===== config.mk =====
export PLATFORM = asap7
export DESIGN_NAME = timer_counter
export DESIGN_NICKNAME = d
export VERILOG_FILES = /design/src/rtl/tc_pkg.sv /design/src/rtl/timer_counter.sv
export SDC_FILE = /design/constraint.sdc
export NUM_CORES = 1
export LEC_CHECK = 0
export BUFFER_PORTS_ARGS = -buffer_cell BUFx2_ASAP7_75t_R
export CAP_MARGIN = 15
export CORE_MARGIN = 1.2
export CORE_UTILIZATION = 55
export CORNER = TC
export CTS_CLUSTER_SIZE = 30
export DETAILED_ROUTE_END_ITERATION = 8
export GPL_ROUTABILITY_DRIVEN = 0
export PLACE_DENSITY = 0.9
export SLEW_MARGIN = 5
export SYNTH_ARGS = -nofsm -noshare
export SYNTH_HDL_FRONTEND = slang
export SYNTH_SLANG_ARGS = --single-unit

===== constraint.sdc =====
# times in ps, capacitances in fF
create_clock -name clk -period 395 [get_ports clk]
set_input_delay 19.75 -clock clk [delete_from_list [all_inputs] [get_ports clk]]
set_output_delay 19.75 -clock clk [all_outputs]
set_load 2 [all_outputs]

===== src/rtl/tc_pkg.sv =====
// Shared definitions for timer_counter: register offsets, CTRL bit fields,
// mode encodings and FSM state encodings.
package tc_pkg;

  localparam logic [1:0] REG_CTRL   = 2'd0;
  localparam logic [1:0] REG_PRESET = 2'd1;
  localparam logic [1:0] REG_COUNT  = 2'd2;

  localparam int CTRL_EN       = 0;
  localparam int CTRL_MODE_LSB = 1;
  localparam int CTRL_MODE_MSB = 2;
  localparam int CTRL_IM       = 3;

  localparam logic [1:0] MODE_ONESHOT = 2'd0;
  localparam logic [1:0] MODE_RELOAD  = 2'd1;

  typedef enum logic [1:0] {
    S_IDLE = 2'd0,
    S_LOAD = 2'd1,
    S_CNT  = 2'd2,
    S_INT  = 2'd3
  } state_e;

endpackage


===== src/rtl/timer_counter.sv =====
// Memory-mapped down-counting timer with one-shot / auto-reload modes and a maskable IRQ.
// Optional build macro TC_READ_STATE_EN exposes FSM state and irq flag in CTRL reads.
module timer_counter
  import tc_pkg::*;
#(
  parameter logic [31:0] BASE = 32'h0000_7F00
) (
  input  logic        clk,
  input  logic        reset,
  input  logic [31:0] Addr,
  input  logic        WE,
  input  logic [31:0] Din,
  output logic [31:0] Dout,
  output logic        IRQ
);

  logic [3:0]  ctrl_q;
  logic [31:0] preset_q;
  logic [31:0] count_q;
  logic        irq_flag_q;
  state_e      state_q;

  logic        sel_s;
  logic        wr_s;
  logic [31:0] dout_s;
  logic        unused_s;

  assign sel_s    = (Addr[31:4] == BASE[31:4]);
  assign wr_s     = WE & sel_s;
  assign unused_s = ^Addr[1:0];

  // Counter FSM plus bus register writes; bus writes come last so they win over FSM updates.
  always_ff @(posedge clk or posedge reset) begin
    if (reset) begin
      ctrl_q     <= 4'd0;
      preset_q   <= 32'd0;
      count_q    <= 32'd0;
      irq_flag_q <= 1'b0;
      state_q    <= S_IDLE;
    end else begin
      case (state_q)
        S_IDLE: begin
          if (ctrl_q[CTRL_EN]) begin
            state_q <= S_LOAD;
          end else begin
            state_q <= S_IDLE;
          end
        end
        S_LOAD: begin
          count_q <= preset_q;
          state_q <= S_CNT;
        end
        S_CNT: begin
          if (!ctrl_q[CTRL_EN]) begin
            state_q <= S_IDLE;
          end else if (count_q == 32'd0) begin
            state_q    <= S_INT;
            irq_flag_q <= 1'b1;
          end else begin
            count_q <= count_q - 32'd1;
          end
        end
        S_INT: begin
          case (ctrl_q[CTRL_MODE_MSB:CTRL_MODE_LSB])
            MODE_RELOAD: begin
              state_q    <= S_LOAD;
              irq_flag_q <= 1'b0;
            end
            MODE_ONESHOT: begin
              ctrl_q[CTRL_EN] <= 1'b0;
              state_q         <= S_IDLE;
            end
            default: begin
              ctrl_q[CTRL_EN] <= 1'b0;
              state_q         <= S_IDLE;
            end
          endcase
        end
        default: state_q <= S_IDLE;
      endcase

      // A CTRL or PRESET write doubles as interrupt acknowledge.
      if (wr_s) begin
        case (Addr[3:2])
          REG_CTRL: begin
            ctrl_q     <= Din[3:0];
            irq_flag_q <= 1'b0;
          end
          REG_PRESET: begin
            preset_q   <= Din;
            irq_flag_q <= 1'b0;
          end
          default: ;
        endcase
      end
    end
  end

  // Combinational read mux; unselected or reserved addresses return zero.
  always_comb begin
    dout_s = 32'd0;
    if (sel_s) begin
      case (Addr[3:2])
        REG_CTRL: begin
          dout_s = {28'd0, ctrl_q};
`ifdef TC_READ_STATE_EN
          dout_s[6:4] = {irq_flag_q, state_q};
`endif
        end
        REG_PRESET: dout_s = preset_q;
        REG_COUNT:  dout_s = count_q;
        default:    dout_s = 32'd0;
      endcase
    end else begin
      dout_s = 32'd0;
    end
  end

  assign Dout = dout_s;
  assign IRQ  = ctrl_q[CTRL_IM] & irq_flag_q;

endmodule


==> metrics.md, run 1 <==
| Metric | Value |
|---|---|
| Peak Freq | 2600 MHz |
| #FFs+latches synth | 71 |
| Fin nets | 761 |
| Max H-tree Level | 3 |
| Iteration-0 DRC count of the detailed router | 122 |
| PwrDens | 5820 nW/µm² |
| First drt pass iteration count | 4 |
| Ys async rst share | 1.00 |
| Power Total | 0.000486 W |
| Slew headroom | 0.524 |
| Violated checks | hold timing |
| Worst setup SP type | flop |
| Overflow after GRT | 0 |
| Largest net degree at the start of global routing | 72 |
| Status | finished with violations |
| Antenna Cells | 0 |
| Die Height | 13.3 µm |
| Syn Std Cell Area | 65.9 µm² |
| Type of the worst setup path | reg2reg |
| # DRC | 0 |
| Simple-gate area share of the yosys netlist | 0.234 |
| DR vias/cell | 7.09 |
| Footprint of the multi-input gates | 34.5 µm² |
| R2R cell count | 7 |
| First-pass GRT wire length | 2.47 mm |
| Clock Sinks | 71 |
| Crit Reg-Reg Endpoint | count_q[18] |
| Post-Layout Cell Count | 776 |
| Tot GR Track Use | 0.103 |
| Flop2flop setup slack | 10 ps |
| Critical path required time | 441 ps |
| Ports | 100 |
| Area occupied by registers | 26.9 µm² |
| Initial Util | 0.577 |
| Root Driver | BUFx4 |
| Worst r2r src | count_q[2] |
| WL/cell | 1.93 µm |
| Largest family of logic cells by synthesized area | compound AO/OA/AOI/OAI gates |
| Adder-Cell Fraction of Synth Area | 0 |
| Avg Cell Area, Syn | 0.142 µm² |
| Worst setup margin | 9.66 ps |
| Max Clock Skew | 5.00 ps |
| Post-synthesis compound-gate area fraction | 0.290 |
| Later-pin clock latency in the skew report | 64 ps |
| Fill cells | 541 |
| Arr. time, crit path | 431 ps |
| Area Growth Syn to Fin | 26.6% |
| Hold_ws | -2.92 ps |
| Main synth FF type | DFFASRHQNx1 |
| Setup violators final | 0 |
| Max VDD drop | 3.75 mV |
| Vias in the first global route | 5,268 |
| RSZ-0062 raised after global routing | no |
| Core area | 114 µm² |
| Final hold viol count | 2 |
| Worst slew pin tran | 152 ps |
| Largest buffer count on any clock path | 2 |
| Number of buffers added on ports | 97 |
| Rows | 39 |
| TNS Setup | 0 ps |
| TritonCTS clock tree | built |
| Leak | 76.0 nW |
| Count of cell types in the netlist | 30 |
| Total CTS buffers | 9 |
| Routed Antenna Nets | 0 |
| Via count | 5,503 |
| Die area | 178 µm² |
| Fin util | 0.730 |
| Ys Warns | 1 |
| Die Wd | 13.3 µm |
| Dpl hpwl | 1.03 mm |
| Crit end category | flop |
| Pre-CTS setup slack | 16.8 ps |
| Resize count post-CTS | 0 |
| Largest fanout on the critical path | 12 |
| Xor/xnor share of the synthesized area | 0 |
| Share of layout cells above drive strength 1 | 0.438 |
| Clock-pin transition on the worst setup and hold timing paths | 22 ps |
| Max-slew violations | 0 |
| Worst hold path type | in2async |
| Total wire length | 1.50 mm |
| Max Cap Violations | 0 |
| Fin crit period | 385 ps |
| Seq/Total Area, Yosys | 0.408 |
| Final Cycle Share | 0.976 |
| Placed cells | 696 |
| Post-Syn Instances | 464 |
critical path, cell delays in order (launching register included):
cell and delay [ps]:
DFFASRHQNx1 74, AND4x1 50, AND4x2 52, AND5x2 52, OAI21x1 39, BUFx3 46
OAI21x1 15, AO32x1 33
cells in the final DEF (no fill, tap or decap), types with 2 or more instances in the layout:
cell | Yosys | routed
NAND2x1 | 57 | 57
AO32x1 | 6 | 6
AND4x1 | 14 | 14
AO21x1 | 36 | 36
OAI22x1 | 11 | 11
BUFx2 | 22 | 163
OA211x2 | 3 | 3
BUFx8 | 0 | 2
BUFx3 | 8 | 20
OA21x2 | 54 | 54
OR2x2 | 2 | 2
AND2x2 | 10 | 10
AND5x1 | 4 | 4
OR4x1 | 9 | 9
BUFx4 | 0 | 9
DFFASRHQNx1 | 71 | 71
AO22x1 | 2 | 2
TIEHIx1 | 1 | 71
NOR2x1 | 41 | 41
INVx1 | 27 | 26
OR3x1 | 6 | 6
OAI21x1 | 10 | 10
NAND3x1 | 2 | 2
AND5x2 | 2 | 2
AOI22x1 | 4 | 4
AND3x1 | 15 | 15
OA22x2 | 35 | 35
AOI21x1 | 6 | 6
cells in the mapped netlist, drive strengths merged, types with 9 or more instances:
| master | n | area [µm²] |
|---|---|---|
| DFFASRHQN | 71 | 26.9 |
| NAND2 | 57 | 4.99 |
| OA21 | 54 | 5.51 |
| NOR2 | 41 | 3.59 |
| AO21 | 36 | 3.15 |
| OA22 | 35 | 5.10 |
| BUF | 34 | 3.24 |
| INV | 27 | 1.18 |
| AND3 | 15 | 1.31 |
| AND4 | 15 | 1.55 |
| OAI22 | 11 | 1.60 |
| AND2 | 10 | 0.875 |
| OAI21 | 10 | 1.17 |
| OR4 | 9 | 0.919 |
routing by layer:
metal	GRT usage	wire [µm]	part of all wire	vias up
M4	0.0344	177	0.12	65
M3	0.216	761	0.51	429
M5	0.0347	59	0.039	0
M2	0.219	501	0.33	2962
M1	-	-	-	2047
M7	0	0	0	-
M6	0	0	0	0
worst max path at each step:
stage | from | slack [ps] | cells past startpoint | to
2_1_floorplan | count_q[0] | 51 | 7 | count_q[9]
3_3_place_gp | count_q[2] | 24 | 7 | count_q[26]
3_5_place_dp | count_q[2] | 17 | 7 | count_q[26]
4_1_cts | count_q[2] | 15 | 7 | count_q[18]
5_1_grt | count_q[2] | 2 | 7 | count_q[18]
6_report | count_q[2] | 10 | 7 | count_q[18]
kinds of logic (layout without fill, tap and decap cells):
group,Yosys count,after routing
AO/OA/AOI/OAI,167,167
other,1,71
AND/OR/NAND/NOR,164,164
flip-flops,71,71
buffers and inverters,61,225
registers in the layout, indices dropped and copies added (netlist names):
signal      cells
state_q         2
preset_q       32
count_q        32
ctrl_q          4
irq_flag_q      1
report_power, final:
part	switching (W)	internal [W]
clock	0.0000748	0.0000729
combinational	0.0000478	0.0000534
sequential	0.0000226	0.000214
stage by stage:
| stage | hold WS [ps] | instance area [µm²] |
|---|---|---|
| 2_1_floorplan | 30.4 | 69.0 |
| 3_3_place_gp | 47.0 | 77.0 |
| 3_5_place_dp | 47.1 | 77.0 |
| 4_1_cts | 6.54 | 83.4 |
| 5_1_grt | 0.140 | 83.4 |
| 6_report | -2.92 | 83.4 |
layout make-up:
cell class / count / share of cell area
Multi-Input combinational cell: 331 / 0.414
Sequential cell: 71 / 0.323
Timing Repair Buffer: 183 / 0.164
Tie cell: 71 / 0.0372
Tap cell: 78 / 0.0273
Clock buffer: 13 / 0.0185
Inverter: 27 / 0.0143
Clock inverter: 2 / 0.00192
timing repair:
action,4_1_cts,5_1_grt
hold endpoints to repair,107,0
endpoints found under the setup margin,0,0
setup buffers,0,0
hold buffers,65,0
(Power assumes the default switching activity.)
==> run 2: changes to the inputs <==
- RECOVER_POWER: unset -> 100
==> metrics.md, run 2 (synthesis results as in run 1) <==
| Metric | Value |
|---|---|
| Status | finished with violations |
| Violated checks | slew limit |
| TNS Setup | 0 ps (unchanged) |
| Max Cap Violations | 0 (unchanged) |
| Hold Buf Count CTS | 65 (unchanged) |
| Crit path top cell by count | OAI21x1 |
| First drt pass iteration count | 4 (unchanged) |
| Total CTS buffers | 9 (unchanged) |
| Largest net degree at the start of global routing | 72 (unchanged) |
| Leak | 75.5 nW (-0.63%) |
| Largest fanout on the critical path | 12 (unchanged) |
| Overflow after GRT | 0 (unchanged) |
| Dpl hpwl | 1.03 mm (unchanged) |
| Arr. time, crit path | 430 ps (about the same) |
| Die Wd | 13.3 µm (unchanged) |
| Crit path largest cell delay | 75 ps (about the same) |
| Fin nets | 761 (unchanged) |
| Crit end category | flop |
| Worst hold path type | in2reg |
| Area Growth Syn to Fin | 26.4% |
| Max H-tree Level | 3 (unchanged) |
| Antenna Cells | 0 (unchanged) |
| Fin crit period | 384 ps (-1.06 ps) |
| Slowest cell on crit path | DFFASRHQNx1 |
| Final hold viol count | 0 (-2) |
| Max-slew violations | 72 (+72) |
| Rows | 39 (unchanged) |
| Resize count post-CTS | 0 (unchanged) |
| Die Height | 13.3 µm (unchanged) |
| Worst setup margin | 10.7 ps (+1.06 ps) |
| Type of the worst setup path | reg2reg |
| First-pass GRT wire length | 2.47 mm (unchanged) |
| WL/cell | 1.94 µm (+0.20%) |
| Vias in the first global route | 5,268 (unchanged) |
| Setup violators final | 0 (unchanged) |
| Tot GR Track Use | 0.103 (unchanged) |
| Hold_ws | 8.01 ps (+10.9 ps) |
| Placed cells | 696 (unchanged) |
| Worst slew pin tran | 361 ps (+209 ps) |
| DR vias/cell | 7.06 (-0.45%) |
| Iteration-0 DRC count of the detailed router | 114 (-6.6%) |
| Critical Path, Cell by Cell | AND4x1 > AND4x2 > AND5x2 > OAI21x1 > BUFx3 > OAI21x1 > AO32x1 |
| Post-CTS Setup Bufs | 0 (unchanged) |
| Share of layout cells above drive strength 1 | 0.438 (unchanged) |
| Dpl cell area | 77.0 µm² (unchanged) |
| Number of buffers added on ports | 97 (unchanged) |
| Largest regs | count_q x32, preset_q x32, ctrl_q x4 |
| Routed Antenna Nets | 0 (unchanged) |
| Leading cell types in the layout, fill and taps excluded | 169 x BUFx2, 71 x DFFASRHQNx1, 71 x TIEHIx1 |
| Die area | 178 µm² (unchanged) |
| Clock Sinks | 71 (unchanged) |
| Peak Freq | 2600 MHz (+0.28%) |
| Clock-pin transition on the worst setup and hold timing paths | 23 ps (about the same) |
| Flop2flop setup slack | 11 ps (about the same) |
| Final Cycle Share | 0.973 (-0.00269) |
| Worst setup SP type | flop |
| Max Clock Skew | 5.08 ps (+0.0750 ps) |
| Critical path required time | 441 ps (about the same) |
| # DRC | 0 (unchanged) |
| Pre-CTS setup slack | 16.8 ps (unchanged) |
| RSZ-0062 raised after global routing | no |
| Core area | 114 µm² (unchanged) |
| Max VDD drop | 3.74 mV (-0.28%) |
| Initial Util | 0.577 (unchanged) |
| Later-pin clock latency in the skew report | 64 ps (about the same) |
| Total wire length | 1.50 mm (+0.20%) |
| Post-Layout Cell Count | 776 (unchanged) |
| Largest buffer count on any clock path | 2 (unchanged) |
| Ports | 100 (unchanged) |
| Fin area | 83.3 µm² (-0.17%) |
| TritonCTS clock tree | built |
| Root Driver | BUFx4 |
| Via count | 5,478 (-0.45%) |
| Most common cell after layout, fill and taps aside | BUFx2 |
| Slew headroom | -0.128 (-0.652) |
| PwrDens | 5840 nW/µm² (+0.27%) |
run 2: power breakdown:
part	leakage, nW	total, W	internal (W)	switching, W
logic	59.1	0.000101	0.0000532	0.0000479
registers	14.4	0.000237	0.000215	0.0000226
clock network	2.11	0.000148	0.0000729	0.0000749
run 2: worst paths after layout:
check                            start            to  depth (start not counted)
hold reg to reg            count_q[31]   count_q[31]                          1
max in group asynchronous        reset  preset_q[27]                          4
hold / removal                      WE    irq_flag_q                          4
setup / recovery            count_q[2]   count_q[18]                          7
setup reg to reg            count_q[2]   count_q[18]                          7
min in group asynchronous        reset  preset_q[28]                          4
run 2: area by class of cell:
type	count	area (µm²)
Fill cell	543	31.0
Timing Repair Buffer	183	13.6
Multi-Input combinational cell	331	34.5
Tap cell	78	2.27
Sequential cell	71	26.9
Clock inverter	2	0.160
Inverter	27	1.20
Tie cell	71	3.11
Clock buffer	13	1.55
run 2: per-layer routing:
metal	vias to the layer above	share of wire	GRT usage	wire, µm
M1	2047	-	-	-
M2	2955	0.33	0.219	502
M3	412	0.51	0.216	768
M4	64	0.11	0.0344	170
M5	0	0.040	0.0347	60
M6	0	0	0	0
M7	-	0	0	0
run 2: worst max-delay path: cells and delay by family, from the launching register on:
family | cells | cell delay, ps
flip-flops | 1 | 75
AND/OR/NAND/NOR | 3 | 155
AO/OA/AOI/OAI | 3 | 86
buffers and inverters | 1 | 46
run 2: per-stage QoR:
step	power, W	util
after global routing	0.000499	0.729
final	0.000486	0.729
after CTS	0.000484	0.730
after detailed placement	0.000331	0.674
after floorplan	0.000304	-
after global placement	0.000329	0.674
==> run 3: changes to the inputs <==
- CORE_UTILIZATION: 55 -> 37
- PLACE_DENSITY: 0.9 -> 0.69
==> metrics.md, run 3 (synthesis results as in run 1) <==
| Metric | Value |
|---|---|
| TritonCTS clock tree | built |
| # DRC | 0 (unchanged) |
| Via count | 5,443 (-0.64%) |
| Die Wd | 15.7 µm (+18%) |
| Later-pin clock latency in the skew report | 65 ps (about the same) |
| Fin util | 0.486 (-0.243) |
| Die area | 248 µm² (+39%) |
| Share of layout cells above drive strength 1 | 0.438 (-0.000627) |
| Rows | 48 (+23%) |
| Area Growth Syn to Fin | 26.9% |
| Clock-pin transition on the worst setup and hold timing paths | 23 ps (about the same) |
| Die Height | 15.7 µm (+18%) |
| Most common cell after layout, fill and taps aside | BUFx2 |
| Fill cells | 874 (+61%) |
| Peak Freq | 2650 MHz (+1.7%) |
| Type of the worst setup path | reg2reg |
| Vias in the first global route | 5,178 (-1.7%) |
| Ports | 100 (unchanged) |
| Worst setup SP type | flop |
| First-pass GRT wire length | 2.45 mm (-0.97%) |
| Status | finished with violations |
| Routed Antenna Nets | 0 (unchanged) |
| Final Cycle Share | 0.957 (-0.0160) |
| Max VDD drop | 1.69 mV (-55%) |
| Tot GR Track Use | 0.0756 (-0.0276) |
| TNS Setup | 0 ps (unchanged) |
| First drt pass iteration count | 4 (unchanged) |
| Iteration-0 DRC count of the detailed router | 121 (+6.1%) |
| Leak | 75.4 nW (-0.15%) |
| Total wire length | 1.52 mm (+1.3%) |
| Leading cell types in the layout, fill and taps excluded | 170 x BUFx2, 71 x DFFASRHQNx1, 71 x TIEHIx1 |
| Overflow after GRT | 0 (unchanged) |
| Max H-tree Level | 3 (unchanged) |
| DR vias/cell | 6.85 (-3.0%) |
| Largest regs | count_q x32, preset_q x32, ctrl_q x4 |
| Final hold viol count | 0 (unchanged) |
| Worst hold path type | in2reg |
| Crit path largest cell delay | 74 ps (about the same) |
| Violated checks | slew limit |
| Setup violators final | 0 (unchanged) |
| RSZ-0062 raised after global routing | no |
| Fin nets | 762 (+0.13%) |
| Crit end category | flop |
| Critical path required time | 456 ps (+15 ps) |
| Root Driver | BUFx4 |
| Largest buffer count on any clock path | 2 (unchanged) |
| PwrDens | 5780 nW/µm² (-1.1%) |
| Critical Path, Cell by Cell | AND4x1 > AND4x2 > AND5x2 > OAI21x1 > BUFx3 > OA211x2 > AO21x1 |
| Arr. time, crit path | 439 ps (+9 ps) |
| Largest fanout on the critical path | 24 (+12) |
| Initial Util | 0.383 (-0.194) |
| Number of buffers added on ports | 97 (unchanged) |
| Fin crit period | 378 ps (-6.30 ps) |
| Max Cap Violations | 0 (unchanged) |
| Max-slew violations | 72 (unchanged) |
| Largest net degree at the start of global routing | 72 (unchanged) |
| Total CTS buffers | 9 (unchanged) |
| Clock Sinks | 71 (unchanged) |
| Slowest cell on crit path | DFFASRHQNx1 |
| Dpl hpwl | 1.09 mm (+6.7%) |
| Core area | 172 µm² (+51%) |
| Worst slew pin tran | 339 ps (-21.6 ps) |
| Antenna Cells | 0 (unchanged) |
| WL/cell | 1.91 µm (-1.2%) |
| Slew headroom | -0.0602 (+0.0675) |
| Max Clock Skew | 4.96 ps (-0.115 ps) |
-- run 3: path summary, 6_finish.rpt --
| check | start | to | slack, ps | cells past startpoint |
|---|---|---|---|---|
| max | count_q[2] | count_q[5] | 17 | 7 |
| min | WE | irq_flag_q | 7 | 4 |
| max reg2reg | count_q[2] | count_q[5] | 17 | 7 |
| min reg2reg | count_q[31] | count_q[31] | 61 | 1 |
| max in group asynchronous | reset | preset_q[31] | 261 | 4 |
| min in group asynchronous | reset | preset_q[19] | 60 | 4 |
-- run 3: area by class of cell --
cell class,count,area (µm²),area share
Inverter,27,1.20,0.0143
Clock buffer,11,1.33,0.0159
Clock inverter,4,0.335,0.00401
Sequential cell,71,26.9,0.322
Tie cell,71,3.11,0.0371
Multi-Input combinational cell,331,34.4,0.411
Timing Repair Buffer,184,13.6,0.163
Tap cell,96,2.80,0.0335
-- run 3: worst max-delay path: cells and delay by family, from the launching register on --
family | cells | cell delay (ps)
AOI/OAI and AO/OA | 3 | 94
DFF | 1 | 73
and+or+nand+nor | 3 | 155
buffers and inverters | 1 | 41
-- run 3: through the flow --
stage / setup WS [ps] / instances / hold slack (ps) / total power (W) / cell area, µm²
2_1_floorplan: 50.6 / 534 / 30.4 / 0.000304 / 69.0
3_3_place_gp: 32.0 / 715 / 47.0 / 0.000330 / 77.6
3_5_place_dp: 26.4 / 715 / 47.2 / 0.000331 / 77.6
4_1_cts: 24.5 / 795 / 4.81 / 0.000485 / 84.0
5_1_grt: 8.97 / 795 / 3.53 / 0.000499 / 83.7
6_report: 17.0 / 795 / 7.47 / 0.000483 / 83.7
-- run 3: timing repair --
action / 4_1_cts / 5_1_grt
gates resized for setup: 0 / 0
setup buffers: 0 / 0
setup endpoints to repair: 0 / 0
hold buffers: 65 / 0
hold endpoints to repair: 107 / 0
-- run 3: power by group --
group	leakage, nW	switching, W	internal [W]
Sequential	14.4	0.0000214	0.000215
Clock	2.07	0.0000799	0.0000666
Combinational	59.0	0.0000473	0.0000534
-- run 3: per-layer routing --
metal,wire (µm),vias to the layer above,GRT usage
M7,0,-,0
M6,0,0,0
M5,53,0,0.0242
M4,155,52,0.0272
M3,727,328,0.149
M2,586,3014,0.170
M1,-,2049,-
